--- config.mk ---
export PLATFORM = ihp-sg13g2
export DESIGN_NAME = instr_fetch_unit
export DESIGN_NICKNAME = d
export VERILOG_FILES = /design/src/rtl/instr_fetch_unit.sv
export SDC_FILE = /design/constraint.sdc
export NUM_CORES = 1
export LEC_CHECK = 0
export BUFFER_PORTS_ARGS = -buffer_cell sg13g2_buf_2
export CAP_MARGIN = 5
export CORE_MARGIN = 24
export CORE_UTILIZATION = 23
export CTS_CLUSTER_DIAMETER = 100
export DETAILED_ROUTE_END_ITERATION = 10
export MAX_ROUTING_LAYER = Metal4
export RECOVER_POWER = 25
export SETUP_SLACK_MARGIN = 0.3
export SLEW_MARGIN = 15
export SYNTH_ARGS = -nofsm -noshare
export SYNTH_HDL_FRONTEND = slang
export SYNTH_SLANG_ARGS = --single-unit
--- constraint.sdc ---
create_clock -name clk -period 1.5 [get_ports clk]
set_input_delay 0.15 -clock clk [delete_from_list [all_inputs] [get_ports clk]]
set_output_delay 0.15 -clock clk [all_outputs]
set_load 0.05 [all_outputs]
--- src/rtl/instr_fetch_unit.sv ---
// Fetch stage: holds the architectural PC, fetches one word at a time over req/ack,
// and presents the instruction to decode until the consumer accepts it.
module instr_fetch_unit #(
  parameter int              XLEN     = 32,
  parameter logic [XLEN-1:0] RESET_PC = '0
) (
  input  logic            clk,
  input  logic            rst_n,
  output logic            imem_req,
  output logic [XLEN-1:0] imem_addr,
  input  logic            imem_ack,
  input  logic [XLEN-1:0] imem_rdata,
  input  logic            stall,
  input  logic            redirect,
  input  logic [XLEN-1:0] redirect_target,
  output logic            instr_valid,
  output logic [XLEN-1:0] instr,
  output logic [6:0]      op,
  output logic [XLEN-1:0] pc,
  output logic [XLEN-1:0] pc_plus4,
  output logic [31:0]     instr_count,
  output logic            fetch_fault
);

  // state  | meaning
  // IDLE   | one cycle after reset, no request
  // FETCH  | request outstanding at pc, waiting for imem_ack
  // ISSUED | instruction presented, waiting for consumer accept
  // FAULT  | misaligned redirect taken; parked until reset
  typedef enum logic [1:0] {
    IDLE   = 2'd0,
    FETCH  = 2'd1,
    ISSUED = 2'd2,
    FAULT  = 2'd3
  } state_t;

  localparam logic [XLEN-1:0] NOP_INSTR = XLEN'(32'h0000_0013);

  state_t state_q, state_d;
  logic   accept;
  logic   misaligned;
  logic   fetch_done;

  assign accept     = (state_q == ISSUED) && !stall;
  assign misaligned = redirect && (redirect_target[1:0] != 2'b00);
  assign fetch_done = (state_q == FETCH) && imem_ack;

  always_ff @(posedge clk or negedge rst_n) begin
    if (!rst_n) state_q <= IDLE;
    else        state_q <= state_d;
  end

  always_comb begin
    state_d = state_q;
    case (state_q)
      IDLE:    state_d = FETCH;
      FETCH:   if (imem_ack) state_d = ISSUED;
      ISSUED:  if (!stall) state_d = misaligned ? FAULT : FETCH;
      FAULT:   state_d = FAULT;
      default: state_d = IDLE;
    endcase
  end

  always_comb begin
    imem_req = 1'b0;
    case (state_q)
      FETCH:   imem_req = 1'b1;
      default: imem_req = 1'b0;
    endcase
  end

  // The address is the PC itself, so it cannot move while a request is pending.
  assign imem_addr = pc;
  assign pc_plus4  = pc + XLEN'(4);
  assign op        = instr[6:0];

  always_ff @(posedge clk or negedge rst_n) begin
    if (!rst_n) begin
      pc          <= RESET_PC;
      instr       <= NOP_INSTR;
      instr_valid <= 1'b0;
      instr_count <= '0;
      fetch_fault <= 1'b0;
    end else begin
      if (fetch_done) begin
        instr       <= imem_rdata;
        instr_valid <= 1'b1;
      end
      if (accept) begin
        instr_valid <= 1'b0;
        instr_count <= instr_count + 32'd1;
        pc          <= redirect ? redirect_target : pc_plus4;
        if (misaligned) fetch_fault <= 1'b1;
      end
    end
  end

endmodule

==> Word level (Yosys, flattened, before mapping) <==
Cells that the tools add are included.
{ "classes": {"addsub": 2, "n_eq_ne": 5, "n_mux": 8, "n_reduce_logical": 9} }
{ "op_table": {"columns": ["cell", "count"], "rows": [
  ["$add 32x1->32 const B", 1],
  ["$add 32x3->32 const B", 1],
  ["$mux 32", 1],
  ["$pmux 2 s4", 1],
  ["$mux 2", 3],
  ["$eq 2x2->1 const B", 2],
  ["$ne 2x2->1 const B", 2],
  ["$reduce_and 2->1", 2],
  ["$reduce_bool 2->1", 2],
  ["$logic_and 1x1->1", 3],
  ["$mux 1", 3],
  ["$eq 2x1->1 const B", 1],
  ["$logic_not 2->1", 1],
  ["$logic_not 1->1", 1]
]} }
{ "totals": {"ff_bits": 100, "input_bits": 69, "out_inout_bits": 170, "word_cells": 30} }

==> Depth between registers and ports, before layout <==
Gate-level depths: netlist of the first run.
{ "logic_depth": {"depth_word": 5, "ltp_mapped": 7, "depth_no_buf": 4} }

==> Least setup slack after synthesis of the first run <==
OpenSTA, ideal clock, no wires.
{ "synth_path": {"path_type": "reg-to-output", "from": "reg pc[7], in the netlist imem_addr[7]", "to": "out pc_plus4[22]", "arrival_time_ps": 1537, "required_time_ps": 1350, "setup_slack_ps": -187, "path_stages_with_launch": 8, "n_path_buf": 3, "cell_sequence": "dfrbpq_1 -> buf_1 -> nand3_1 -> buf_1 -> or4_1 -> buf_1 -> nor2_1 -> xor2_1"} }
{ "synth_via": {"elab_chain_len": 1} }
{ "synth_lines": {"columns": ["item", "line", "rtl"], "rows": [
  ["start: declaration", "19", "output logic [XLEN-1:0] pc,"],
  ["start signal: assignment", "92", "pc <= redirect ? redirect_target : pc_plus4;"],
  ["$add 32x3->32", "74", "assign pc_plus4 = pc + XLEN'(4);"],
  ["end: declaration", "20", "output logic [XLEN-1:0] pc_plus4,"]
]} }
Every way passes these cells.

==> Worst setup path in the final report of the first run <==
{ "layout_path": {"from": "reg pc[2], in the netlist imem_addr[2]", "to": "out pc_plus4[21]"} }
The elaborated chain is that of the path after synthesis.

==> results of run 1 <==
-- what timing repair did --
action / CTS / global route
hold buffers: 3 / 30
setup buffers: 40 / 46
endpoints found under the hold margin: 3 / 30
setup endpoints to repair: 71 / 92
pin swaps: 30 / 49
gates resized for setup: 85 / 77
-- sequential cells by signal, indices dropped and copies added (netlist names) --
signal / count
instr_count: 32
fetch_fault: 1
instr: 32
instr_valid: 1
state_q: 2
imem_addr: 32
-- final timing paths --
check                                       startpoint                          end  slack (ps)  depth (start not counted)
setup / recovery              imem_addr[2]$_DFFE_PN0P_                 pc_plus4[21]        -130                          9
setup reg to reg              imem_addr[2]$_DFFE_PN0P_    imem_addr[11]$_DFFE_PN0P_         -30                         14
hold reg to reg            instr_count[31]$_DFFE_PN0P_  instr_count[31]$_DFFE_PN0P_         280                          1
max in group asynchronous                        rst_n     imem_addr[4]$_DFFE_PN0P_         720                          3
hold / removal                                imem_ack       state_q[0]$_DFFE_PN0P_          30                          2
min in group asynchronous                        rst_n  instr_count[11]$_DFFE_PN0P_         230                          1
-- kinds of logic after synthesis --
kind of cell	after synthesis	share of synthesized area, %
and+or+nand+nor	232	22.3
buffers and inverters	122	8.78
DFF	100	47.4
AOI/OAI and AO/OA	76	7.16
xor gates and xnor gates	61	8.57
muxes	33	5.79
-- layer usage --
| layer | up-vias | routed length, µm | GRT usage [%] |
|---|---|---|---|
| Metal1 | 2989 | - | - |
| Metal2 | 2749 | 18600 | 15.4 |
| Metal3 | 143 | 14200 | 9.50 |
| Metal4 | 0 | 691 | 0 |
| Metal5 | - | 0 | - |
-- power by group through the flow --
stage | clock network [W] | logic [W] | registers [W]
floorplan | 0 | 0.000901 | 0.00459
global placement | 0 | 0.00199 | 0.00412
detailed placement | 0 | 0.00199 | 0.00413
CTS | 0.00255 | 0.00216 | 0.00407
global route | 0.00269 | 0.00250 | 0.00410
finish | 0.00250 | 0.00238 | 0.00407
-- cell type report --
type	instances	area, µm²	area share, %
clock inverter	12	65.3	0.417
sequential	100	4970	31.7
inverter	21	114	0.730
multi-input combinational	402	4840	30.9
clock buffer	20	771	4.92
timing repair buffer	459	4910	31.4
-- metrics by stage --
stage               power [W]  cell area [µm²]
floorplan             0.00549            10600
global placement      0.00611            12700
detailed placement    0.00612            12700
CTS                   0.00879            14300
global route          0.00929            15700
finish                0.00895            15700
-- synthesized netlist by cell type, drive strengths merged (9+ instances only) --
| master | n | area share, % |
|---|---|---|
| nand4 | 29 | 3.1 |
| and2 | 12 | 1.1 |
| xnor2 | 37 | 5.2 |
| a22oi | 10 | 1.0 |
| nand2b | 10 | 0.88 |
| nand3 | 33 | 2.9 |
| and4 | 19 | 2.7 |
| mux2 | 33 | 5.8 |
| nand2 | 41 | 2.9 |
| or4 | 9 | 1.3 |
| xor2 | 24 | 3.4 |
| nor2 | 19 | 1.3 |
| inv | 21 | 1.1 |
| nor4 | 26 | 2.8 |
| a21oi | 20 | 1.8 |
| dfrbpq | 100 | 47 |
| buf | 101 | 7.7 |
| o21ai | 38 | 3.3 |
| nor2b | 10 | 0.88 |
==> results.toml, run 1 <==
[clock_tree]
cts_root_buffer = "buf_8"
numCtsBuffers = 17
clockBufferDepth = 2
clk_latency_ps = 310
clock_sinks = 100
htree_num_levels = 4
clk_pin_slew_ps = 30
cts_tree = "done"

[pwr]
switching_share_pct = 28.1
peakVddDrop_mv = 7.01
powerDensity_nw_per_um2 = 571
p_leak_nw = 1890
power.share.clock_pct = 27.9
combPwrFrac_pct = 26.6
switching_power_w = 0.00252
intPower_w = 0.00643
p_seq_share_pct = 45.5

[place]
routabilityCongestion = 0.707
dpl.hpwl_um = 25600
pre_cts_ws_ps = 57.7
post-place-cells = 863
io_buffers = 238

[synth]
ys_types = 30
avgSynthCellArea_um2 = 16.6
seq_area_frac_synth_pct = 47.4
synth_nets = 693
syn_area_um2 = 10300
syn_inst = 624
ys.flop_type = "dfrbpq_1"
synth-seq-cells = 100
yosysWarnings = 1

[sta]
final.setup.tns_ps = -1120
slew_violations = 0
finalSetupViolCount = 18
period_needed_ps = 1630
clock_skew_ps = 16.6
rsz0062_at_grt = "yes"
whs_ps = 32.2
worst_pin_slew_ps = 251
slew_headroom_pct = 90.0
fanout_violations = 1
worst_slack_ps = -128
finalHoldViolations = 0
clock.fmax_mhz = 614
period_share_pct = 109

[critical_path]
critical-path-top-delay-family = "buffers and inverters"
path_class = "register to output pin"
crit_buf_inv = 5
start_kind = "register"
crit_required_ps = 1350
cp_slowest_cell = "dfrbpq_2"
cp-end-kind = "output pin"
cp_max_fo = 7
crit_top_cell = "buf_1"
slowest_delay_ps = 190
arrival_ps = 1480
worstPathCellList = "nand4_1 > buf_2 > buf_1 > buf_1 > nor4_2 > buf_4 > nand2_2 > xnor2_1 > buf_8"

[global_route]
grt_max_degree = 17
antenna_found_initial = 0
grt_pass1_vias = 5791
grt-ovfl-total = 0
grt_pass1_wl_um = 45900
grt_use_total_pct = 8.41

[detailed_routing]
vias = 5881
drcViolationCount = 0
vias_per_cell = 5.80
drt-initial-drc-count = 382
drtPass1Iterations = 4
routedWlPerCell_um = 33.0
totalWireLength_um = 33500
drtAntennaViolNets = 0

[run_status]
status = "complete, but fails checks"
violations = "fanout limit, setup timing"

[floorplan]
core_um2 = 44000
die_y_um = 260
die_area_um2 = 67600
io_pins = 239
start_util_pct = 23.5
core.rowCount = 55
tap_cells = 0
die_x_um = 260

[final_layout]
diodes = 0
fill_cells = 2791
nets = 1070
final_cells = 1014
drive_gt1_share_pct = 39.6
area_growth_pct = 51.6
mostFrequentLayoutCells = "buf_2 (242), buf_1 (129), dfrbpq_1 (63), buf_8 (44), o21ai_1 (38)"
layout_commonest_cell = "buf_2"
final_util_pct = 35.6

[min_path]
hp-class = "primary input to register"

[flow_run]
cap_violations = 0
(Power assumes the default switching activity.)
==> run 2, diff against run 1 <==
--- a/config.mk
+++ b/config.mk
@@ -7,3 +7,2 @@
 export LEC_CHECK = 0
-export BUFFER_PORTS_ARGS = -buffer_cell sg13g2_buf_2
 export CAP_MARGIN = 5
@@ -13,2 +12,3 @@
 export DETAILED_ROUTE_END_ITERATION = 10
+export DONT_BUFFER_PORTS = 1
 export MAX_ROUTING_LAYER = Metal4
--- a/constraint.sdc
+++ b/constraint.sdc
@@ -3,2 +3,2 @@
 set_output_delay 0.15 -clock clk [all_outputs]
-set_load 0.05 [all_outputs]
+set_load 0.01 [all_outputs]
==> results.toml, run 2 (same netlist as run 1, synthesis figures left out) <==
[run_status]
status = "complete, but fails checks"
violations = "hold timing, fanout limit, setup timing"

[critical_path]
cp-end-kind = "output pin"
start_kind = "register"
slowest_delay_ps = 230
crit_buf_inv = 3
worstPathCellList = "nand4_1 > buf_2 > or4_1 > buf_8 > nor2_2 > xor2_1 > buf_2"
critical-path-top-delay-family = "simple AND/OR/NAND/NOR gates"
cp_slowest_cell = "or4_1"
arrival_ps = 1370
crit_top_cell = "buf_2"
crit_required_ps = 1350
path_class = "register to output pin"
cp_max_fo = 6

[sta]
finalHoldViolations = 16
rsz0062_at_grt = "yes"
worst_slack_ps = -21.3
period_needed_ps = 1520
period_share_pct = 101
clock_skew_ps = 14.6
finalSetupViolCount = 2
whs_ps = -32.2
fanout_violations = 1
worst_pin_slew_ps = 313
slew_violations = 0
final.setup.tns_ps = -21.7
slew_headroom_pct = 87.5
clock.fmax_mhz = 657

[detailed_routing]
drt-initial-drc-count = 396
drtPass1Iterations = 4
drtAntennaViolNets = 0
dr_wl_metal3_um = 13200
wl_metal4_um = 688
routedWlPerCell_um = 40.1
totalWireLength_um = 30500
vias = 5130
wl_metal2_um = 16600
vias_per_cell = 6.73
drcViolationCount = 0

[final_layout]
nets = 818
area_growth_pct = 26.5
drive_gt1_share_pct = 22.8
final_util_pct = 29.7
fill_cells = 2853
multi_input_area_um2 = 4840
diodes = 0
mostFrequentLayoutCells = "buf_1 (88), dfrbpq_1 (74), buf_2 (54), dlygate4sd3_1 (40), o21ai_1 (38)"
regArea_um2 = 4950
layout_commonest_cell = "buf_1"

[global_route]
grt_use_total_pct = 7.85
grt_max_degree = 101
grt-ovfl-total = 0
grt_pass1_wl_um = 42400
antenna_found_initial = 0
grt_pass1_vias = 5008

[pwr]
powerDensity_nw_per_um2 = 575
total_power_w = 0.00752
peakVddDrop_mv = 6.39
p_leak_nw = 2030

[place]
io_buffers = 0
dpl.hpwl_um = 22000
routabilityCongestion = 0.702
pre_cts_ws_ps = 129

[flow_run]
cap_violations = 0

[clock_tree]
cts_root_buffer = "buf_8"
clk_latency_ps = 310
cts_tree = "done"
clock_sinks = 100
htree_num_levels = 4
clockBufferDepth = 2
clk_pin_slew_ps = 30
numCtsBuffers = 17

[floorplan]
die_y_um = 260
die_x_um = 260
start_util_pct = 23.5
io_pins = 239
core.rowCount = 55
tap_cells = 0
die_area_um2 = 67600
core_um2 = 44000

[min_path]
hp-class = "primary input to asynchronous set/reset pin"
[run 2: cell count changes in the layout (fill, tap and decap cells not counted), sizes merged]
cell and delta:
buf -259, dlygate4sd3 +7
[run 2: worst paths after layout]
check / slack (ps) / to / from / cells after the start
min in group clk: 20 / imem_addr[16]$_DFFE_PN0P_ / redirect / 2
max in group asynchronous: 1420 / instr_count[1]$_DFFE_PN0P_ / rst_n / 0
max: -20 / pc_plus4[27] / imem_addr[2]$_DFFE_PN0P_ / 7
min: -30 / imem_addr[22]$_DFFE_PN0P_ / rst_n / 0
min reg2reg: 280 / instr[1]$_DFFE_PN1P_ / instr[1]$_DFFE_PN1P_ / 2
max reg2reg: 190 / imem_addr[10]$_DFFE_PN0P_ / imem_addr[4]$_DFFE_PN0P_ / 9
[run 2: where the power goes]
group          internal, W  switching [W]
registers          0.00394       0.000214
logic             0.000384       0.000446
clock network      0.00164       0.000886
[run 2: cell type report]
cell class,instances,share of cell area (%)
Timing Repair Buffer,207,17.9
Clock inverter,12,0.500
Inverter,21,0.875
Multi-Input combinational cell,402,37.0
Clock buffer,20,5.90
Sequential cell,100,37.8
[run 2: what timing repair did]
item / CTS / global route
resized for setup: 82 / 73
setup buffers: 38 / 24
hold buffers: 40 / 0
cloned: 0 / 0
hold endpoints to repair: 39 / 0
pin swaps: 29 / 53
endpoints found under the setup margin: 81 / 108
[run 2: per-stage QoR]
step	cell area, µm²	std cells
CTS	12500	738
global placement	10400	628
global route	13100	762
detailed placement	10400	628
floorplan	10400	624
finish	13100	762
[run 2: routing by layer]
| metal | up-vias | part of all wire (%) | track usage [%] |
|---|---|---|---|
| Metal5 | - | 0 | - |
| Metal3 | 135 | 43 | 8.94 |
| Metal2 | 2515 | 55 | 14.3 |
| Metal4 | 0 | 2.3 | 0.0443 |
| Metal1 | 2480 | - | - |
